==> src/rtl/shift_right_sequencer_pkg.sv <==
// Shared defaults and FSM state encoding for the shift-right sequencer.
package shift_right_sequencer_pkg;

    localparam int WIDTH_DEF = 6;
    localparam int CNT_W_DEF = 3;

    typedef enum logic [1:0] {
        IDLE  = 2'b00,
        SHIFT = 2'b01,
        DONE  = 2'b10
    } state_e;

endpackage

==> src/rtl/shift_right_sequencer_stage.sv <==
// One-position right shift with an explicit fill bit for the vacated MSB.
module shift_right_stage #(
    parameter int WIDTH = 6
) (
    input  logic [WIDTH-1:0] data_i,
    input  logic             fill_i,
    output logic [WIDTH-1:0] data_o
);

    assign data_o = {fill_i, data_i[WIDTH-1:1]};

endmodule

==> src/rtl/shift_right_sequencer.sv <==
// Multi-cycle right shifter: one bit per clock, N shifts per operation.
// Define SHIFT_ARITH_EN to add the arith port (sign fill); default is logical.
module shift_right_sequencer
    import shift_right_sequencer_pkg::*;
#(
    parameter int WIDTH = WIDTH_DEF,
    parameter int CNT_W = CNT_W_DEF
) (
    input  logic             clk,
    input  logic             rst,
    input  logic             start,
    input  logic [WIDTH-1:0] A,
    input  logic [CNT_W-1:0] N,
`ifdef SHIFT_ARITH_EN
    input  logic             arith,
`endif
    output logic [WIDTH-1:0] Y,
    output logic             busy,
    output logic             done
);

    state_e           state_q, state_d;
    logic [WIDTH-1:0] work_q, work_d;
    logic [CNT_W-1:0] cnt_q, cnt_d;
    logic             fill_q, fill_d;
    logic [WIDTH-1:0] y_q, y_d;
    logic [WIDTH-1:0] shifted;
    logic             fill_in;

`ifdef SHIFT_ARITH_EN
    assign fill_in = arith & A[WIDTH-1];
`else
    assign fill_in = 1'b0;
`endif

    shift_right_stage #(
        .WIDTH (WIDTH)
    ) u_stage (
        .data_i (work_q),
        .fill_i (fill_q),
        .data_o (shifted)
    );

    always_comb begin
        state_d = state_q;
        work_d  = work_q;
        cnt_d   = cnt_q;
        fill_d  = fill_q;
        y_d     = y_q;
        unique case (state_q)
            IDLE: begin
                if (start) begin
                    work_d = A;
                    cnt_d  = N;
                    fill_d = fill_in;
                    if (N == '0) begin
                        state_d = DONE;
                        y_d     = A;
                    end else begin
                        state_d = SHIFT;
                    end
                end
            end
            SHIFT: begin
                work_d = shifted;
                cnt_d  = cnt_q - CNT_W'(1);
                // Last shift lands directly in Y as we enter DONE
                if (cnt_q == CNT_W'(1)) begin
                    state_d = DONE;
                    y_d     = shifted;
                end
            end
            DONE: begin
                state_d = IDLE;
            end
            default: begin
                state_d = IDLE;
            end
        endcase
    end

    always_ff @(posedge clk) begin
        if (rst) begin
            state_q <= IDLE;
            work_q  <= '0;
            cnt_q   <= '0;
            fill_q  <= 1'b0;
            y_q     <= '0;
        end else begin
            state_q <= state_d;
            work_q  <= work_d;
            cnt_q   <= cnt_d;
            fill_q  <= fill_d;
            y_q     <= y_d;
        end
    end

    assign Y    = y_q;
    assign busy = (state_q == SHIFT);
    assign done = (state_q == DONE);

endmodule

==> config.mk <==
export PLATFORM = asap7
export DESIGN_NAME = shift_right_sequencer
export DESIGN_NICKNAME = d
export VERILOG_FILES = /design/src/rtl/shift_right_sequencer_pkg.sv /design/src/rtl/shift_right_sequencer_stage.sv /design/src/rtl/shift_right_sequencer.sv
export SDC_FILE = /design/constraint.sdc
export NUM_CORES = 1
export LEC_CHECK = 0
export BUFFER_PORTS_ARGS = -buffer_cell BUFx2_ASAP7_75t_R
export CAP_MARGIN = 20
export CORE_AREA = 0.5 0.5 6.7 6.9
export CORNER = TC
export CTS_CLUSTER_DIAMETER = 30
export CTS_CLUSTER_SIZE = 30
export DETAILED_ROUTE_END_ITERATION = 6
export DIE_AREA = 0 0 7.2 7.4
export GPL_TIMING_DRIVEN = 1
export PLACE_DENSITY = 0.65
export RECOVER_POWER = 100
export SETUP_SLACK_MARGIN = 5.0
export SYNTH_ARGS = -nofsm -noshare
export SYNTH_HDL_FRONTEND = slang
export SYNTH_SLANG_ARGS = --single-unit
==> constraint.sdc <==
# times in ps, capacitances in fF
create_clock -name clk -period 360 [get_ports clk]
set_clock_uncertainty 20 [all_clocks]
set_input_delay 36 -clock clk [delete_from_list [all_inputs] [get_ports clk]]
set_output_delay 36 -clock clk [all_outputs]
set_load 3 [all_outputs]
==> reports/summary.txt, run 1 <==
status: complete, no violations
Iteration-0 DRC Markers: 18
routed vias/inst: 5.79
Hold Path Depth: 4
RR Endpoint: Y[3]
M3 GRT Util: 0.135
worst hold path type: input pin to register
DPL Wire Length: 195 um
Final #Nets: 139
ant diodes: 0
max-slew violations: 0
PwrDens: 8130 mW/mm^2
VDD IR-drop max: 2.06 mV
main flop type after synthesis: DFFHQNx1
Area contributors post-synth: DFFHQNx1 36%, AOI211x1 6.8%, AND3x1 6.1%
DR WL/cell: 1.47 um
syn_area_per_cell: 0.123 um^2
Root Driver: BUFx2
Final TNS setup: 0 ps
hold slack: 2.58 ps
DRC Markers: 0
Max-Cap Viols: 0
worst skew pair latency: 44 ps
post-CTS setup buffers: 0
flop2flop setup slack: 69 ps
WS Path Type: register to output port
first-pass GRT wire length: 426 um
ys async rst share: 0
Max Clk Rate: 2.98 GHz
GR Layer Usage M2: 0.145
Setup WS post-layout: 24.4 ps
Yosys reg bits: 16
Netlist cell types: 24
routability cong.: 0.470
fin crit share: 0.932
cell taking the most area after synthesis: DFFHQNx1
Congestion Overflow GR: 0
Die ar.: 53.3 um^2
Netlist Area Pre-Place: 12.9 um^2
drt first pass iters: 2
total track usage: 0.0650
slew margin rel.: 0.687
Core Area: 38.2 um^2
H-tree depth: 1
vias in the first global route: 980
Synth top area share: 0.361
pin count of the biggest net entering global routing: 15
Total Routed Length: 252 um
die width: 7.20 um
GRT Max-Usage Layer: M2
YS warnings: 1
register area share after synthesis: 0.361
Clock Path Buffers: 2
CTS Buf Count: 3
Initial Util: 0.338
Crit. End Element: output port
area grow syn2layout: 22.1%
fraction of layout cells with a size suffix above 1: 0.365
# rows: 23
top-count cell post-synth: INVx1
Commonest cells post-synth: 17 x INVx1, 16 x DFFHQNx1, 9 x AND3x1
io pins: 20
Critical path origin: state_q[0]
static leakage: 12.5 nW
Worst Hold Path EP: Y[5]
CP arrival: 280 ps
setup violators final: 0
via count: 996
utilization after layout: 0.413
Worst Setup Start Kind: register
final hold vios: 0
RSZ-0062 raised after global routing: no
CTS tree: done
clk slew on worst S/H paths: 30 ps
GR Util M4: 0.0266
Worst Tran Pin Value: 100 ps
DP Worst Slack: 74.1 ps
clock tree sinks: 16
Chip Height: 7.40 um
hold_sp: A[5]
syn_nets: 117
Post-Syn Instances: 105
post-route minimum period: 336 ps
crit path max fanout: 14
worst path required time: 304 ps
Worst R2R Path Depth: 3
port bufs: 19
post-route ant nets: 0
reg2reg start: state_q[0]
per-layer routing:
metal / routed length (um) / part of all wire / vias up
M1: - / - / 406
M5: 3 / 0.012 / 0
M4: 19 / 0.075 / 7
M6: 0 / 0 / 0
M7: 0 / 0 / -
M2: 105 / 0.42 / 539
M3: 124 / 0.49 / 44
how the worst max path moves through the flow:
stage          endpoint
2_1_floorplan      Y[3]
3_3_place_gp   cnt_q[2]
3_5_place_dp   cnt_q[2]
4_1_cts            busy
5_1_grt            busy
6_report           busy
stage by stage:
stage | cells | total power, mW | cell area, um^2
floorplan | 105 | 0.0925 | 12.9
global placement | 167 | 0.0987 | 15.4
detailed placement | 167 | 0.0992 | 15.4
CTS | 172 | 0.129 | 15.8
global route | 172 | 0.132 | 15.8
finish | 172 | 0.128 | 15.8
logic make-up after synthesis:
kind of cell           Yosys count  synth area share
and+or+nand+nor                 36             0.270
AOI/OAI and AO/OA               30             0.279
DFF                             16             0.361
buffers and inverters           23            0.0903
sequential cells by signal (all words and copies together) (netlist names):
signal and flops:
Y 6, cnt_q 3, state_q 2, work_q 5
critical path, cell delays in order (launching register included):
cell and delay, ps:
DFFHQNx1 97, INVx1 63, AND2x2 46, BUFx2 27
report_power, final:
group          total (mW)  internal (mW)  switching [mW]  leakage [nW]
registers          0.0633         0.0589         0.00433          3.59
logic              0.0338         0.0163          0.0175          8.56
clock network      0.0313         0.0137          0.0176         0.341
area by class of cell:
type                       instances  area [um^2]
clock buffer                       4        0.335
tap                               46         1.34
timing repair buffer              21         1.55
inverter                          19        0.875
fill                             196         22.5
multi-input combinational         66         7.01
sequential                        16         4.67
cell usage in the layout, fill, tap and decap left out:
master | synthesis | final
AND2x2 | 5 | 5
AND3x1 | 9 | 9
AND4x1 | 3 | 3
AND5x1 | 1 | 1
AO21x1 | 6 | 6
AOI211x1 | 5 | 5
AOI21x1 | 5 | 5
AOI221x1 | 1 | 1
BUFx2 | 4 | 23
BUFx3 | 0 | 1
BUFx4f | 0 | 1
DFFHQNx1 | 16 | 16
INVx1 | 17 | 17
INVx2 | 1 | 1
INVx3 | 1 | 1
NAND2x1 | 2 | 3
NOR2x1 | 1 | 1
NOR3x1 | 2 | 2
OA211x2 | 4 | 4
OA21x2 | 7 | 7
OAI21x1 | 2 | 2
OR2x2 | 3 | 3
OR3x1 | 7 | 7
OR4x1 | 1 | 1
OR5x1 | 0 | 1
what timing repair did:
item | in CTS | in global routing
hold endpoints to repair | 6 | 0
resized for setup | 0 | 0
hold buffers | 1 | 0
No activity file was read; power rests on OpenSTA's default activity.
==> inputs of run 2 (changes only) <==
==> constraint.sdc (replaced) <==
# times in ps, capacitances in fF
create_clock -name clk -period 360 [get_ports clk]
set_clock_uncertainty 20 [all_clocks]
set_input_delay 72 -clock clk [delete_from_list [all_inputs] [get_ports clk]]
set_output_delay 72 -clock clk [all_outputs]
set_load 3 [all_outputs]
==> run 2 against run 1 <==
  * Critical path depth unchanged
  * Power rose by 0.31%
  * Via count increased by 0.90%
  * Worst setup slack better by 22 ps
  * First-iteration DRC count fell by 72%
  * Critical path type unchanged
  * Critical endpoint unchanged
  * Largest power group unchanged
==> reports/summary.txt, run 2 (synthesis gave the netlist of run 1 again) <==
Worst path max stage delay: 96 ps
Worst Tran Pin Value: 97.3 ps
worst skew pair latency: 45 ps
CP cell instances: INVx1 -> AND2x2 -> BUFx2
switching share of power: 0.308
utilization after layout: 0.413
Crit. End Element: output port
CTS Buf Count: 3
vias in the first global route: 1,010
Max Clk Rate: 3.19 GHz
port bufs: 19
H-tree depth: 1
drt first pass iters: 3
Total Routed Length: 260 um
Gate power share: 0.265
crit path max fanout: 14
static leakage: 12.6 nW
Core Area: 38.2 um^2
clock network fraction of total power: 0.243
post-CTS setup buffers: 0
non-filler cells, final: 172
RSZ-0062 raised after global routing: no
Int Power: 0.0891 mW
post_cts resized: 0
worst path required time: 268 ps
slew margin rel.: 0.696
Final #Nets: 139
worst path bufs/invs: 2
Iteration-0 DRC Markers: 5
Worst Setup Start Kind: register
post-route ant nets: 0
Fillers: 203
Final TNS setup: 0 ps
hold slack: 34.3 ps
Initial Util: 0.338
most frequent cells in the layout: 23 x BUFx2, 17 x INVx1, 16 x DFFHQNx1
# rows: 23
DR WL/cell: 1.51 um
Largest delay share family, worst path: flip-flops
worst hold path type: input pin to register
Root Driver: BUFx2
register area: 4.67 um^2
area grow syn2layout: 22.2%
ant diodes: 0
sw power: 0.0397 mW
clk slew on worst S/H paths: 30 ps
Multi-input gate area: 7.03 um^2
CP arrival: 222 ps
Cells after DPL: 168
max reg flops: 6
VDD IR-drop max: 1.74 mV
routability cong.: 0.470
Chip Height: 7.40 um
hold buffers post-CTS: 0
Max-Cap Viols: 0
pin count of the biggest net entering global routing: 15
first-pass GRT wire length: 434 um
PwrDens: 8150 mW/mm^2
commonest non-fill, non-tap cell in the layout: BUFx2
die width: 7.20 um
routed vias/inst: 5.84
setup violators final: 0
io pins: 20
Clock Path Buffers: 2
Congestion Overflow GR: 0
status: complete, no violations
DPL Wire Length: 205 um
Sequential Power Share: 0.491
fin crit share: 0.871
via count: 1,005
Die ar.: 53.3 um^2
final hold vios: 0
fraction of layout cells with a size suffix above 1: 0.373
WS Path Type: register to output port
post-route minimum period: 314 ps
max-slew violations: 0
clock tree sinks: 16
DRC Markers: 0
total track usage: 0.0677
CTS tree: done
Crit-path slowest cell: DFFHQNx1
[run 2: changes by cell type in the layout (fill, tap and decap cells not counted)]
cell,change
OR5x1,-1
OR5x2,+1
[run 2: worst paths after layout]
kind               from         to  slack, ps  depth (start not counted)
min                 rst  work_q[2]         34                          2
max reg2reg  state_q[0]       Y[3]         82                          3
min reg2reg   work_q[3]  work_q[3]         38                          1
max          state_q[0]       busy         46                          3
[run 2: cell type report]
cell class                      instances  area share
Tap cell                               46      0.0849
Clock buffer                            4      0.0212
Inverter                               19      0.0554
Multi-Input combinational cell         66       0.445
Sequential cell                        16       0.295
Timing Repair Buffer                   21      0.0979
[run 2: worst reg2reg max path, stage delays in order (launching register included)]
cell,delay [ps]
DFFHQNx1,93
OR5x2,76
NAND2x1,41
OA211x2,38
[run 2: routing by layer]
layer | vias up | routed length, um | global-route usage
M1 | 406 | - | -
M2 | 547 | 108 | 0.153
M3 | 43 | 132 | 0.137
M4 | 9 | 13 | 0.0153
M5 | 0 | 6 | 0.0229
M6 | 0 | 0 | 0
M7 | - | 0 | 0
[run 2: per-stage QoR]
step | setup slack, ps | power [mW] | area, um^2
after floorplan | 116 | 0.0925 | 12.9
after global placement | 97.9 | 0.0995 | 15.5
after detailed placement | 94.5 | 0.0999 | 15.5
after CTS | 45.0 | 0.130 | 15.9
after global routing | 34.9 | 0.133 | 15.8
final | 46.4 | 0.129 | 15.8
[run 2: power groups by stage]
stage	registers, mW	clock network, mW	logic [mW]
final	0.0632	0.0313	0.0342
after global routing	0.0636	0.0336	0.0358
after CTS	0.0633	0.0318	0.0345
after detailed placement	0.0655	0	0.0344
after global placement	0.0655	0	0.0340
after floorplan	0.0641	0	0.0284
==> inputs of run 3 (changes only) <==
- CORE_AREA: 0.5 0.5 6.7 6.9 -> 0.5 0.5 7.1 7.3
- DIE_AREA: 0 0 7.2 7.4 -> 0 0 7.6 7.8
- PLACE_DENSITY: 0.65 -> 0.64
- SYNTH_HIERARCHICAL: default -> 1
- SYNTH_MINIMUM_KEEP_SIZE: default -> 0
==> run 3 against run 2 <==
  * Power up 16%
  * Synthesized cell count increased by 5.7%
  * Worst setup slack got worse by 5.2 ps
  * Critical endpoint unchanged
  * Register-to-register slack is essentially flat
  * Highest routed layer unchanged
  * Critical path type unchanged
  * Non-clock buffer count unchanged
  * Routed wire length shrank 6.9%
  * Global-route usage down 1.1 points
  * Largest cell class unchanged
==> reports/summary.txt, run 3 <==
Cells after DPL: 169
WS Path Type: register to output port
status: complete, no violations
Post-DP Area: 15.7 um^2
Core Area: 44.1 um^2
utilization after layout: 0.363
crit path max fanout: 12
DRC Markers: 0
post-CTS setup buffers: 0
Worst path max stage delay: 65 ps
final hold vios: 0
pin count of the biggest net entering global routing: 17
post_cts resized: 0
routed wl M3: 113 um
hold_sp: rst
hold buffers post-CTS: 0
Worst Tran Pin Value: 117 ps
CTS tree: done
routability cong.: 0.502
Largest delay share family, worst path: buffers and inverters
Setup WS post-layout: 41.2 ps
Max Clk Rate: 3.14 GHz
Netlist Area Pre-Place: 13.9 um^2
Final TNS setup: 0 ps
commonest non-fill, non-tap cell in the layout: BUFx2
post-route minimum period: 319 ps
Worst Setup Start Kind: register
max reg flops: 6
Iteration-0 DRC Markers: 14
CTS Buf Count: 3
# rows: 25
Multi-input gate area: 7.10 um^2
Die ar.: 59.3 um^2
Post-Syn Instances: 111
register area: 4.67 um^2
CP arrival: 227 ps
Root Driver: BUFx2
M4 WL post-DR: 17 um
static leakage: 11.4 nW
ant diodes: 0
Total Routed Length: 242 um
fin crit share: 0.885
hold slack: 30.7 ps
RSZ-0062 raised after global routing: no
Chip Height: 7.80 um
non-filler cells, final: 173
fraction of layout cells with a size suffix above 1: 0.309
Final #Nets: 136
Max-Cap Viols: 0
WL M2: 100 um
reg2reg start: state_q[0]
syn_nets: 123
PwrDens: 9320 mW/mm^2
routed vias/inst: 5.71
syn_area_per_cell: 0.125 um^2
cell area after layout: 16.0 um^2
vias in the first global route: 947
Overall Power: 0.149 mW
total track usage: 0.0571
worst hold path type: input pin to register
Crit. End Element: output port
clk slew on worst S/H paths: 29 ps
Clock Path Buffers: 2
Worst R2R Path Depth: 4
max-slew violations: 0
via count: 987
CP cell instances: BUFx2 -> NAND2x1 -> INVx1 -> BUFx2
slew margin rel.: 0.635
H-tree depth: 1
Crit-path slowest cell: DFFHQNx1
drt first pass iters: 2
Hold Path Depth: 2
Fillers: 231
Top cell by count, worst path: BUFx2
most frequent cells in the layout: 24 x BUFx2, 18 x INVx1, 16 x DFFHQNx1
DPL Wire Length: 189 um
YS warnings: 33
RR Endpoint: cnt_q[2]
port bufs: 19
die width: 7.60 um
area grow syn2layout: 15.0%
flop2flop setup slack: 81 ps
post-route ant nets: 0
io pins: 20
worst path bufs/invs: 3
clock tree sinks: 16
VDD IR-drop max: 1.38 mV
DP Worst Slack: 84.0 ps
setup violators final: 0
DR WL/cell: 1.40 um
Initial Util: 0.315
Worst Hold Path EP: state_q[0]
first-pass GRT wire length: 417 um
worst path required time: 268 ps
worst skew pair latency: 44 ps
Congestion Overflow GR: 0
==> run 3: cell count changes in the layout (fill, tap and decap cells not counted), moves of 3 or more <==
cell	change
AOI221x1	+5
AOI21x1	-5
NAND2x1	+8
OA21x2	-3
OR3x1	-4
OR2x2	-3
==> run 3: final cells by class <==
cell class | count | share of cell area
tap | 50 | 0.0912
inverter | 19 | 0.0538
timing repair buffer | 21 | 0.0957
clock buffer | 4 | 0.0210
sequential | 16 | 0.292
multi-input combinational | 62 | 0.444
tie | 1 | 0.00273
==> run 3: worst reg2reg max path, stage by stage (launching register included) <==
cell	delay (ps)
DFFHQNx1	59
BUFx2	48
AO21x1	76
OR3x1	34
AND4x1	30
==> run 3: worst max path at each step <==
stage / from / end / slack (ps) / cells after the start
2_1_floorplan: state_q[0] / busy / 116 / 4
3_3_place_gp: start / cnt_q[2] / 86 / 5
3_5_place_dp: start / cnt_q[2] / 84 / 5
4_1_cts: state_q[1] / busy / 49 / 4
5_1_grt: state_q[1] / busy / 31 / 4
6_report: state_q[1] / busy / 41 / 4
==> run 3: power by group <==
part	internal, mW	total [mW]	switching, mW
Sequential	0.0633	0.0688	0.00552
Combinational	0.0215	0.0500	0.0284
Clock	0.0137	0.0304	0.0167
==> run 3: layer usage <==
| layer | global-route usage | vias to the layer above | part of all wire |
|---|---|---|---|
| M2 | 0.125 | 524 | 0.41 |
| M5 | 0.0320 | 0 | 0.045 |
| M7 | 0 | - | 0 |
| M1 | - | 398 | - |
| M4 | 0.0140 | 14 | 0.070 |
| M3 | 0.108 | 51 | 0.47 |
| M6 | 0 | 0 | 0 |
